File: src/rtl/arbitro_vram.sv
// VRAM arbiter: shares a single-port text RAM between the VGA character fetch
// path (absolute priority on pixel ticks) and a host writer using req/ack.
module arbitro_vram #(
  parameter int ADDR_W     = 12,
  parameter int DATA_W     = 8,
  parameter int COLS       = 80,
  parameter int ROWS       = 30,
  parameter int CW_LOG     = 3,
  parameter int CH_LOG     = 4,
  parameter int SOLO_BLANK = 0
) (
  input  logic              CLK,
  input  logic              RESET,
  input  logic              p_tick,
  input  logic              video_on,
  input  logic [9:0]        pixel_X,
  input  logic [9:0]        pixel_Y,
  input  logic              wr_req,
  input  logic [ADDR_W-1:0] wr_addr,
  input  logic [DATA_W-1:0] wr_data,
  output logic              wr_ack,
  output logic              wr_err,
  output logic              mem_en,
  output logic              mem_we,
  output logic [ADDR_W-1:0] mem_addr,
  output logic [DATA_W-1:0] mem_wdata,
  input  logic [DATA_W-1:0] mem_rdata,
  output logic [DATA_W-1:0] char_code,
  output logic              char_valid,
  output logic [CW_LOG-1:0] cell_col,
  output logic [CH_LOG-1:0] cell_row,
  output logic [15:0]       stall_cnt
);

  localparam int DEPTH = COLS * ROWS;
  localparam logic [ADDR_W-1:0] COLS_A  = ADDR_W'(COLS);
  localparam logic [ADDR_W:0]   DEPTH_A = (ADDR_W + 1)'(DEPTH);

  typedef enum logic [1:0] {
    IDLE,
    ACK,
    HOLD
  } state_t;

  state_t state, state_next;

  logic [ADDR_W-1:0] row_idx;
  logic [ADDR_W-1:0] col_idx;
  logic [ADDR_W-1:0] disp_addr;
  logic              disp_claim;
  logic              addr_ok;
  logic              grant;
  logic              ack_next;
  logic              err_next;
  logic              err_pend;
  logic              rd_pend;
  logic [CW_LOG-1:0] col_d1;
  logic [CH_LOG-1:0] row_d1;

  // Character-cell address of the pixel currently being scanned.
  assign row_idx    = ADDR_W'(pixel_Y >> CH_LOG);
  assign col_idx    = ADDR_W'(pixel_X >> CW_LOG);
  assign disp_addr  = row_idx * COLS_A + col_idx;
  assign disp_claim = p_tick & video_on;
  assign addr_ok    = ({1'b0, wr_addr} < DEPTH_A);

  always_ff @(posedge CLK or posedge RESET) begin
    if (RESET) state <= IDLE;
    else       state <= state_next;
  end

  // Host writes only take slots the display did not claim.
  always_comb begin
    state_next = state;
    grant      = 1'b0;
    ack_next   = 1'b0;
    err_next   = 1'b0;
    case (state)
      IDLE: begin
        if (wr_req && !disp_claim && ((SOLO_BLANK == 0) || !video_on)) begin
          grant      = 1'b1;
          state_next = ACK;
        end
      end
      ACK: begin
        ack_next   = 1'b1;
        err_next   = err_pend;
        state_next = HOLD;
      end
      HOLD: begin
        if (!wr_req) state_next = IDLE;
      end
      default: state_next = IDLE;
    endcase
  end

  always_ff @(posedge CLK or posedge RESET) begin
    if (RESET) begin
      mem_en    <= 1'b0;
      mem_we    <= 1'b0;
      mem_addr  <= '0;
      mem_wdata <= '0;
    end else begin
      mem_en <= 1'b0;
      mem_we <= 1'b0;
      if (disp_claim) begin
        mem_en   <= 1'b1;
        mem_addr <= disp_addr;
      end else if (grant && addr_ok) begin
        mem_en    <= 1'b1;
        mem_we    <= 1'b1;
        mem_addr  <= wr_addr;
        mem_wdata <= wr_data;
      end
    end
  end

  always_ff @(posedge CLK or posedge RESET) begin
    if (RESET) begin
      err_pend  <= 1'b0;
      wr_ack    <= 1'b0;
      wr_err    <= 1'b0;
      stall_cnt <= '0;
    end else begin
      wr_ack <= ack_next;
      wr_err <= err_next;
      if (grant) err_pend <= !addr_ok;
      if (state == ACK)
        stall_cnt <= '0;
      else if ((state == IDLE) && wr_req && !grant && (stall_cnt != 16'hFFFF))
        stall_cnt <= stall_cnt + 16'd1;
    end
  end

  // In-cell coordinates ride a 2-deep delay so they line up with char_code.
  always_ff @(posedge CLK or posedge RESET) begin
    if (RESET) begin
      rd_pend    <= 1'b0;
      col_d1     <= '0;
      row_d1     <= '0;
      char_valid <= 1'b0;
      char_code  <= '0;
      cell_col   <= '0;
      cell_row   <= '0;
    end else begin
      rd_pend    <= disp_claim;
      col_d1     <= pixel_X[CW_LOG-1:0];
      row_d1     <= pixel_Y[CH_LOG-1:0];
      char_valid <= rd_pend;
      if (rd_pend) char_code <= mem_rdata;
      cell_col <= col_d1;
      cell_row <= row_d1;
    end
  end

endmodule

File: config.mk
export PLATFORM = ihp-sg13g2
export DESIGN_NAME = arbitro_vram
export DESIGN_NICKNAME = d
export VERILOG_FILES = /design/src/rtl/arbitro_vram.sv
export SDC_FILE = /design/constraint.sdc
export NUM_CORES = 1
export LEC_CHECK = 0
export ABC_AREA = 1
export BUFFER_PORTS_ARGS = -buffer_cell sg13g2_buf_4
export CORE_MARGIN = 25
export CORE_UTILIZATION = 30
export DETAILED_ROUTE_END_ITERATION = 8
export GPL_ROUTABILITY_DRIVEN = 0
export SETUP_SLACK_MARGIN = 0.2
export SYNTH_ARGS = -nofsm -noshare
export SYNTH_HDL_FRONTEND = slang
export SYNTH_SLANG_ARGS = --single-unit
File: constraint.sdc
create_clock -name CLK -period 2.41 [get_ports CLK]
set_clock_uncertainty 0.15 [all_clocks]
set_input_delay 0.3615 -clock CLK [delete_from_list [all_inputs] [get_ports CLK]]
set_output_delay 0.3615 -clock CLK [all_outputs]
set_load 0.05 [all_outputs]
# After elaboration in Yosys (flattened, before gate mapping)
# Cells that the tools add are included.
[totals]
regBits = 67
out_inout_bits = 56
[classes]
bitwise_logic = 2
eq_ne = 5
n_addsub = 2
mux = 14
reduce_logical = 13
order_cmp = 1
n_mul = 1
[op_table]
columns = ["cell", "count"]
rows = [
  ["two-way mux 16 bit", 2],
  ["two-way mux 12 bit", 2],
  ["adder 16 x 1 -> 16 bit, second input constant", 1],
  ["inequality test 16 bit, second input constant", 1],
  ["adder 12 x 7 -> 12 bit", 1],
  ["< comparator 12 bit, second input constant", 1],
  ["multiplier 6 x 3 -> 8 bit, second input constant", 1],
  ["two-way mux 1 bit", 7],
  ["one-hot mux 2 bit (3 select lines)", 1],
  ["logical AND 1 bit", 5],
  ["two-way mux 2 bit", 2],
  ["inequality test 2 bit, second input constant", 2],
  ["AND reduction 2 bit", 2],
  ["nonzero test 2 bit", 2],
  ["logical NOT 1 bit", 3],
  ["equality test 2 x 1 -> 1 bit, second input constant", 1],
  ["equality test 2 bit, second input constant", 1],
  ["logical NOT 2 bit", 1],
  ["bitwise AND 1 bit", 1],
  ["inverter 1 bit", 1],
]

# Longest topological paths before layout
# Gate-level depths: netlist of the first run.
[logic_depth]
ltp_word = 10
ltp_mapped = 12
mapped_depth_nobuf = 12

# Least setup slack after synthesis of the first run
# No wires, ideal clock.
[synth_timing]
path_kind = "register -> register"
from = "register stall_cnt[0]"
to = "register stall_cnt[4]"
t_arrival_ns = 1.631
setup_slack_ns = 0.509
path_stages_with_launch = 13
synth_period_minus_slack_ns = 1.901
required_ns = 2.140
path_cell_list = "dfrbpq_1 > nand2_2 > nor3_2 > nand4_1 > nor3_2 > nand4_1 > nor3_2 > nand3_1 > buf_4 > nand2_2 > buf_8 > nand3_1 > nand2_1"
[synth_between]
elab_chain_cells = 3
[synth_lines]
columns = ["item", "line_no", "text"]
rows = [
  ["from (decl)", "32", "output logic [15:0] stall_cnt"],
  ["from (signal assigned)", "131", "stall_cnt <= stall_cnt + 16'd1;"],
  ["adder 16 x 1 -> 16 bit / inequality test 16 bit (equally long branches)", "131, 130", ""],
  ["two-way mux 16 bit / logical AND 1 bit (equally long branches)", "130", "else if ((state == IDLE) && wr_req && !grant && (stall_cnt != 16'hFFFF))"],
  ["two-way mux 16 bit / nonzero test 2 bit (equally long branches)", "n/a", ""],
]
# Parallel ways exist; a longest one is shown, timed or not. The select of a mux whose other input is x is not followed.
# A chain may end at the register's enable or synchronous reset.

# Worst setup path after layout of the first run
[layout_timing]
from = "register stall_cnt[0]"
to = "register stall_cnt[5]"
# Same word-level chain as after synthesis.

==> flow_metrics.py, run 1 <==
metrics = {
    "sta": {
        "rsz0062_at_grt": "yes",
        "setup_violations": 0,
        "period_share_pct": 85.8,
        "tightest_slew_ns": 0.238,
        "period_needed_ns": 2.07,
        "drv_fanout": 1,
        "holdWs_ns": 0.0426,
        "finalHoldViolations": 0,
        "slew_viol_final": 0,
        "worst_slack_ns": 0.343,
        "fin_tns_setup_ns": 0,
        "relSlewSlack_pct": 90.5,
        "max_freq_mhz": 484,
    },
    "floorplan": {
        "initial_core_util_pct": 30.9,
        "core_area_sq_um": 17800,
        "dieWidth_microns": 185,
        "io_pins": 109,
        "fp-row-count": 35,
        "tapCellCount": 0,
        "die-area_sq_um": 34300,
        "die_y_microns": 185,
    },
    "power": {
        "p_sw_uw": 822,
        "p_clk_share_pct": 25.2,
        "pwr-share-comb_pct": 21.6,
        "p_int_mw": 2.52,
        "seq_power_share_pct": 53.2,
        "p_sw_share_pct": 24.6,
        "powerDensity_nw_per_um2": 430,
        "leakage_nw": 681,
        "ir_worst_vdd_mv": 12.0,
    },
    "critical_path": {
        "cp_slowest_stage_delay_ns": 0.23,
        "crit_arrival_ns": 2.12,
        "endpoint_kind": "flip-flop",
        "reg2reg_to": "stall_cnt[5]",
        "worst-path-max-fanout": 8,
        "reg2reg_from": "stall_cnt[0]",
        "critical_path_class": "flip-flop to flip-flop",
        "cp_cell_sequence": "nand2_2 > nor3_2 > nand4_1 > nor3_2 > nand4_1 > nor3_2 > nand3_1 > buf_2 > buf_2 > nand2b_1 > nand2_1 > nor2_1",
        "r2r_slack_ns": 0.34,
        "cp.depth": 12,
        "ff2ff_path_depth": 12,
        "crit_top_cell": "nor3_2",
        "cp_top_family": "simple AND/OR/NAND/NOR gates",
        "start_kind": "flip-flop",
        "cp_slowest_cell": "nand4_1",
        "cp.required_ns": 2.47,
        "path_buf_inv": 2,
    },
    "worst_hold_path": {
        "min_from": "row_d1[1]",
        "holdPathEnd": "cell_row[1]",
        "hp-class": "flip-flop to flip-flop",
        "min_path_cells": 0,
    },
    "synthesis": {
        "ys_types": 22,
        "synth_warnings": 1,
        "netlist_top_cells_area": "dfrbpq_1, nand2_1, mux2_1",
        "seq_area_frac_synth_pct": 59.8,
        "avgSynthCellArea_sq_um": 18.0,
        "syn_inst": 304,
        "syn-cell-area_sq_um": 5490,
        "yosysTopAreaCellShare_pct": 59.8,
        "synth_nets": 357,
        "ys_ff_latch": 67,
        "yosys.area.top_type": "dfrbpq_1",
    },
    "final_layout": {
        "final-seq-area_sq_um": 3280,
        "fillers": 1089,
        "drive_gt1_share_pct": 28.5,
        "final_core_util_pct": 43.7,
        "syn_to_final_growth_pct": 41.5,
        "num-nets-final": 513,
        "design_area_sq_um": 7770,
        "antenna_cells": 0,
        "multi_input_area_sq_um": 1930,
    },
    "route": {
        "postRouteWirelength_microns": 12800,
        "drt_pass1_iterations": 4,
        "drtIter0Drc": 145,
        "drc": 0,
        "vias_per_cell": 5.45,
        "wl_per_cell_microns": 27.2,
        "vias": 2565,
        "ant_nets": 0,
    },
    "cts": {
        "insertion_delay_ns": 0.33,
        "cts_root_buffer": "buf_4",
        "cts_buffers": 17,
        "cts_sinks": 67,
        "clkTransAtPathRegs_ns": 0.03,
        "clockBufferDepth": 2,
        "htree_levels": 4,
        "cts_tree": "built",
    },
    "run_status": {
        "failed_checks": "max-fanout violations",
        "outcome": "finished with violations",
    },
    "global_route": {
        "grt_pass1_wl_microns": 18900,
        "grt_max_degree": 17,
        "antenna_found_initial": 0,
        "grt_pass1_vias": 2677,
        "overflow": 0,
        "grt_usage_pct": 5.05,
    },
    "placement": {
        "pre_cts_ws_ns": 0.288,
        "placed_cell_area_sq_um": 7130,
        "hpwl_microns": 10300,
        "port-buffer-count": 108,
    },
    "run": {
        "cap_violations": 0,
    },
}
per-stage QoR:
step	power, mW	cells
CTS	3.39	464
global route	3.48	471
detailed placement	2.52	427
global placement	2.51	427
floorplan	2.20	304
finish	3.34	471
layer usage:
| metal | vias to the layer above | routed length, microns | global-route usage, % |
|---|---|---|---|
| Metal5 | - | 0 | 0 |
| Metal4 | 0 | 178 | 0 |
| Metal3 | 42 | 5460 | 7.96 |
| Metal2 | 1141 | 7180 | 12.8 |
| Metal1 | 1382 | - | - |
final cells by class:
type / instances / area share (%)
sequential: 67 / 42.3
multi-input combinational: 196 / 24.9
timing repair buffer: 147 / 24.7
clock buffer: 17 / 5.05
inverter: 31 / 2.20
clock inverter: 13 / 0.911
registers in the layout (all words and copies together) (netlist names):
signal	count
cell_col	3
row_d1	4
rd_pend	1
char_valid	1
err_pend	1
mem_we	1
mem_wdata	8
mem_addr	12
stall_cnt	16
mem_en	1
char_code	8
col_d1	3
cell_row	4
wr_ack	1
state	2
wr_err	1
worst max path at each step:
| stage | from | endpoint | slack [ns] |
|---|---|---|---|
| floorplan | stall_cnt[0] | stall_cnt[4] | 0.51 |
| global placement | stall_cnt[0] | stall_cnt[5] | 0.41 |
| detailed placement | stall_cnt[0] | stall_cnt[5] | 0.29 |
| CTS | stall_cnt[0] | stall_cnt[5] | 0.26 |
| global route | stall_cnt[0] | stall_cnt[5] | 0.16 |
| finish | stall_cnt[0] | stall_cnt[5] | 0.34 |
synth_stat cells:
cell / number
o21ai_1: 19
nor2_1: 24
nor2b_1: 3
a21o_1: 2
mux2_1: 16
xnor2_1: 8
a21oi_1: 11
or2_1: 2
buf_4: 2
a22oi_1: 4
dfrbpq_1: 67
nand2_2: 2
xor2_1: 6
inv_2: 1
nand3_1: 18
buf_8: 1
nand2b_1: 12
nor3_2: 3
nand2_1: 51
buf_1: 7
nand4_1: 15
inv_1: 30
logic make-up after synthesis:
group | count (synthesis) | share of synthesized area [%]
buffers and inverters | 41 | 4.99
muxes | 16 | 5.29
xor gates and xnor gates | 14 | 3.70
AOI/OAI and AO/OA | 36 | 6.21
DFF | 67 | 59.8
and+or+nand+nor | 130 | 20.0
power groups by stage:
stage          clock, mW  sequential (mW)  combinational [mW]
6_report           0.842             1.78               0.722
5_1_grt            0.918             1.79               0.769
4_1_cts            0.870             1.78               0.736
3_5_place_dp           0             1.79               0.726
3_3_place_gp           0             1.79               0.720
2_1_floorplan          0             2.03               0.174
timing repair:
action	CTS	global route
endpoints found under the hold margin	7	0
resized for setup	0	3
hold buffers	7	0
setup buffers	0	7
endpoints found under the setup margin	0	10
placed cells by master, fill, tap and decap left out, drive strengths merged, types with 6 or more instances in the layout:
cell type    count
buf            157
dfrbpq          67
nand2           53
inv             44
nor2            24
o21ai           19
nand3           18
mux2            16
nand4           15
nand2b          12
a21oi           11
xnor2            8
dlygate4sd3      7
xor2             6
No activity file was read; power rests on OpenSTA's default activity.
==> run 2: changes to the inputs <==
--- a/config.mk
+++ b/config.mk
@@ -11,6 +11,7 @@
 export CORE_UTILIZATION = 30
 export DETAILED_ROUTE_END_ITERATION = 8
 export GPL_ROUTABILITY_DRIVEN = 0
+export PLACE_DENSITY = 0.6
 export SETUP_SLACK_MARGIN = 0.2
 export SYNTH_ARGS = -nofsm -noshare
 export SYNTH_HDL_FRONTEND = slang
==> run 2 against run 1 <==
  * First-iteration DRC count decreased by 37%
  * Hold slack about the same
  * Core utilization about the same
  * Non-clock buffer count increased by 1
  * Critical endpoint is now stall_cnt[2]
  * Via count decreased by 1.0%
  * Critical path depth unchanged
  * Total power decreased by 0.41%
  * Sequential share of layout area about the same
  * The run still ends with max-fanout violations unresolved
  * Die area unchanged
  * Highest routed layer unchanged
  * Final area about the same
  * Clock power about the same
==> flow_metrics.py, run 2 (synthesis results as in run 1) <==
metrics = {
    "power": {
        "p_total_mw": 3.33,
        "ir_worst_vdd_mv": 15.1,
        "powerDensity_nw_per_um2": 428,
        "leakage_nw": 683,
    },
    "cts": {
        "clockBufferDepth": 2,
        "cts_buffers": 17,
        "cts_sinks": 67,
        "cts_tree": "built",
        "cts_root_buffer": "buf_4",
        "clkTransAtPathRegs_ns": 0.03,
        "htree_levels": 4,
        "insertion_delay_ns": 0.33,
    },
    "critical_path": {
        "endpoint_kind": "flip-flop",
        "start_kind": "flip-flop",
        "crit_top_cell": "nor3_2",
        "cp_cell_sequence": "nand2_2 > nor3_2 > nand4_1 > buf_2 > nor3_2 > nand4_1 > nor3_2 > nand3_1 > nand2_2 > buf_1 > nand3_1 > nand2_1",
        "cp_slowest_cell": "dfrbpq_1",
        "cp.required_ns": 2.47,
        "cp_slowest_stage_delay_ns": 0.22,
        "worst-path-max-fanout": 6,
        "crit_arrival_ns": 2.14,
        "critical_path_class": "flip-flop to flip-flop",
    },
    "route": {
        "drt_pass1_iterations": 4,
        "vias_per_cell": 5.38,
        "drtIter0Drc": 92,
        "ant_nets": 0,
        "postRouteWirelength_microns": 12200,
        "drc": 0,
        "wl_per_cell_microns": 25.9,
        "vias": 2539,
    },
    "run": {
        "cap_violations": 0,
    },
    "sta": {
        "rsz0062_at_grt": "no",
        "period_share_pct": 86.3,
        "max_freq_mhz": 481,
        "slew_viol_final": 0,
        "relSlewSlack_pct": 87.6,
        "finalHoldViolations": 0,
        "tightest_slew_ns": 0.310,
        "fin_tns_setup_ns": 0,
        "period_needed_ns": 2.08,
        "setup_violations": 0,
        "drv_fanout": 1,
    },
    "final_layout": {
        "mostFrequentLayoutCells": "buf_4, dfrbpq_1, nand2_1, inv_1, buf_1",
        "drive_gt1_share_pct": 28.2,
        "reg_top3": "stall_cnt: 16 flops, mem_addr: 12 flops",
        "antenna_cells": 0,
        "syn_to_final_growth_pct": 41.6,
        "num-nets-final": 514,
        "top_register": "stall_cnt",
        "largest_register_ff_count": 16,
        "layout.cells.most_common": "buf_4",
    },
    "global_route": {
        "grt_usage_pct": 4.86,
        "grt_max_degree": 17,
        "grt_pass1_vias": 2680,
        "antenna_found_initial": 0,
        "overflow": 0,
        "grt_pass1_wl_microns": 18100,
    },
    "floorplan": {
        "fp-row-count": 35,
        "core_area_sq_um": 17800,
        "io_pins": 109,
        "dieWidth_microns": 185,
        "tapCellCount": 0,
        "die-area_sq_um": 34300,
        "die_y_microns": 185,
        "initial_core_util_pct": 30.9,
    },
    "run_status": {
        "failed_checks": "max-fanout violations",
        "outcome": "finished with violations",
    },
    "worst_hold_path": {
        "hp-class": "flip-flop to flip-flop",
    },
    "placement": {
        "hpwl_microns": 9850,
        "port-buffer-count": 108,
    },
}
run 2: worst paths after layout:
kind	startpoint	cells after the start	slack, ns	to
worst max-delay path	stall_cnt[0]	12	0.33	stall_cnt[2]
worst min-delay path	row_d1[0]	0	0.04	cell_row[0]
worst max register to register	stall_cnt[0]	12	0.33	stall_cnt[2]
worst min register to register	row_d1[0]	0	0.04	cell_row[0]
max in group asynchronous	RESET	4	1.34	stall_cnt[2]
min in group asynchronous	RESET	2	0.24	mem_wdata[1]
run 2: report_power, final:
group	switching, mW	internal (mW)	total (mW)
combinational	0.426	0.290	0.716
clock	0.323	0.516	0.839
sequential	0.0589	1.71	1.77
total	0.808	2.52	3.33
run 2: through the flow:
step / cell area [sq um] / worst slack (ns) / hold WS, ns / cells / utilization, %
final: 7770 / 0.330 / 0.0429 / 472 / 43.7
after global routing: 7770 / 0.152 / 0.0329 / 472 / 43.7
after CTS: 7710 / 0.295 / 0.0432 / 464 / 43.4
after detailed placement: 7130 / 0.324 / 0.0342 / 427 / 40.1
after global placement: 7130 / 0.449 / 0.0337 / 427 / 40.1
after floorplan: 5490 / 0.509 / 0.0336 / 304 / -
run 2: cell type report:
type,count,area [sq um]
repair buffers,148,1930
flip-flops and latches,67,3280
multi-input cells,196,1930
fillers,1065,10000
clock buffers,17,392
clock inverters,13,70.8
inverters,31,171
run 2: what timing repair did:
item | CTS | global route
hold endpoints to repair | 7 | 0
resized for setup | 0 | 1
endpoints found under the setup margin | 0 | 14
hold buffers | 7 | 0
setup buffers | 0 | 8
run 2: metal layers:
layer	up-vias	track usage [%]	wire length, microns
Metal5	-	0	0
Metal4	0	0	96
Metal3	35	8.13	5520
Metal2	1123	11.7	6620
Metal1	1381	-	-
run 2: worst max-delay path, delay by kind of cell (launching register included):
kind                   cells  cell delay [ns]
buffers and inverters      2             0.26
flip-flops                 1             0.22
AND/OR/NAND/NOR           10             1.32
==> run 3: changes to the inputs <==
--- a/config.mk
+++ b/config.mk
@@ -11,7 +11,7 @@
 export CORE_UTILIZATION = 30
 export DETAILED_ROUTE_END_ITERATION = 8
 export GPL_ROUTABILITY_DRIVEN = 0
-export PLACE_DENSITY = 0.6
+export PLACE_DENSITY_LB_ADDON = 0.25
 export SETUP_SLACK_MARGIN = 0.2
 export SYNTH_ARGS = -nofsm -noshare
 export SYNTH_HDL_FRONTEND = slang
==> run 3 against run 2 <==
  * Die area unchanged
  * Flip-flop and latch count did not move
  * Via count is 3.8% lower
  * Core utilization fell by 0.29 points
  * Non-clock buffer count fell by 7
  * The flow still finishes with violations (max-fanout violations)
  * Total power decreased by 0.13%
  * Clock power decreased by 1%
  * Register-to-register slack gained 0.12 ns
==> flow_metrics.py, run 3 (synthesis results as in run 1) <==
metrics = {
    "global_route": {
        "grt_pass1_wl_microns": 18500,
        "grt_pass1_vias": 2735,
        "grt_usage_pct": 4.91,
        "overflow": 0,
        "grt_max_degree": 17,
        "antenna_found_initial": 0,
    },
    "run": {
        "cap_violations": 0,
    },
    "power": {
        "powerDensity_nw_per_um2": 430,
        "ir_worst_vdd_mv": 3.62,
        "leakage_nw": 686,
        "p_total_mw": 3.32,
    },
    "floorplan": {
        "initial_core_util_pct": 30.9,
        "tapCellCount": 0,
        "die-area_sq_um": 34300,
        "io_pins": 109,
        "core_area_sq_um": 17800,
        "die_y_microns": 185,
        "fp-row-count": 35,
        "dieWidth_microns": 185,
    },
    "sta": {
        "max_freq_mhz": 510,
        "finalHoldViolations": 0,
        "relSlewSlack_pct": 90.1,
        "drv_fanout": 1,
        "period_needed_ns": 1.96,
        "slew_viol_final": 0,
        "rsz0062_at_grt": "no",
        "period_share_pct": 81.4,
        "fin_tns_setup_ns": 0,
        "tightest_slew_ns": 0.248,
        "setup_violations": 0,
    },
    "cts": {
        "clkTransAtPathRegs_ns": 0.03,
        "cts_tree": "built",
        "cts_root_buffer": "buf_4",
        "clockBufferDepth": 2,
        "insertion_delay_ns": 0.32,
        "cts_sinks": 67,
        "htree_levels": 4,
        "cts_buffers": 17,
    },
    "final_layout": {
        "num-nets-final": 507,
        "reg_top3": "stall_cnt: 16 flops, mem_addr: 12 flops",
        "design_area_sq_um": 7720,
        "antenna_cells": 0,
        "mostFrequentLayoutCells": "buf_4, dfrbpq_1, nand2_1, inv_1",
        "layout.cells.most_common": "buf_4",
        "syn_to_final_growth_pct": 40.7,
        "largest_register_ff_count": 16,
        "drive_gt1_share_pct": 28.6,
        "top_register": "stall_cnt",
        "final_cell_count_no_fill": 465,
        "fillers": 1072,
        "final_core_util_pct": 43.4,
    },
    "critical_path": {
        "endpoint_kind": "flip-flop",
        "start_kind": "flip-flop",
        "cp.depth": 11,
        "critical_path_class": "flip-flop to flip-flop",
        "cp_slowest_stage_delay_ns": 0.25,
        "cp_top_family": "simple AND/OR/NAND/NOR gates",
        "worst-path-max-fanout": 8,
        "cp-endpoint": "stall_cnt[5]",
        "ff2ff_path_depth": 11,
        "reg2reg_from": "stall_cnt[0]",
        "cp_slowest_cell": "nand4_1",
        "cp_cell_sequence": "nand2_2 > nor3_2 > nand4_1 > nor3_2 > nand4_1 > nor3_2 > nand3_1 > buf_1 > nand2b_1 > nand2_1 > nor2_1",
        "path_buf_inv": 1,
        "r2r_slack_ns": 0.45,
        "crit_top_cell": "nor3_2",
        "startpoint": "stall_cnt[0]",
        "crit_arrival_ns": 2.01,
        "reg2reg_to": "stall_cnt[5]",
        "cp.required_ns": 2.46,
    },
    "placement": {
        "port-buffer-count": 108,
        "placed_cell_area_sq_um": 7130,
        "dpl.cell_count": 426,
        "hpwl_microns": 10100,
    },
    "run_status": {
        "failed_checks": "max-fanout violations",
        "outcome": "finished with violations",
    },
    "route": {
        "drtIter0Drc": 78,
        "vias": 2442,
        "vias_per_cell": 5.25,
        "drc": 0,
        "wl_per_cell_microns": 26.3,
        "ant_nets": 0,
        "drt_pass1_iterations": 4,
        "postRouteWirelength_microns": 12300,
    },
    "worst_hold_path": {
        "hp-class": "flip-flop to flip-flop",
    },
}
-- run 3: cell count changes in the layout (fill, tap and decap cells not counted) --
cell	before	now
buf_1	31	24
-- run 3: per-stage QoR --
stage,hold WS (ns),setup WS [ns]
3_3_place_gp,0.0345,0.466
5_1_grt,0.0453,0.213
4_1_cts,0.0427,0.381
6_report,0.0420,0.448
3_5_place_dp,0.0342,0.380
2_1_floorplan,0.0336,0.509
-- run 3: layout make-up --
cell class	count	area, sq um	share of cell area [%]
repair buffers	141	1870	24.3
clock buffers	17	392	5.08
flip-flops and latches	67	3280	42.5
multi-input cells	196	1930	25.0
inverters	31	171	2.21
clock inverters	13	70.8	0.917
-- run 3: worst min-delay path by stage --
stage                    from     endpoint  cells past startpoint
global placement    col_d1[1]  cell_col[1]                      0
detailed placement  col_d1[2]  cell_col[2]                      0
floorplan           col_d1[0]  cell_col[0]                      0
global route        row_d1[3]  cell_row[3]                      0
finish              col_d1[1]  cell_col[1]                      0
CTS                 col_d1[1]  cell_col[1]                      0
-- run 3: layer usage --
| metal | GRT usage (%) | wire (microns) | up-vias |
|---|---|---|---|
| Metal2 | 11.3 | 6550 | 1058 |
| Metal1 | - | - | 1368 |
| Metal4 | 0 | 57 | 0 |
| Metal5 | 0 | 0 | - |
| Metal3 | 8.56 | 5640 | 16 |
-- run 3: repair_timing --
action                                  CTS  global route
endpoints found under the setup margin    0             9
resized for setup                         0             1
endpoints found under the hold margin     7             0
setup buffers                             0             2
hold buffers                              7             0
-- run 3: where the power goes --
part           total [mW]  switching (mW)  internal (mW)
Clock               0.828           0.313          0.514
Sequential           1.78          0.0636           1.71
Combinational       0.718           0.428          0.290
Total                3.32           0.805           2.52
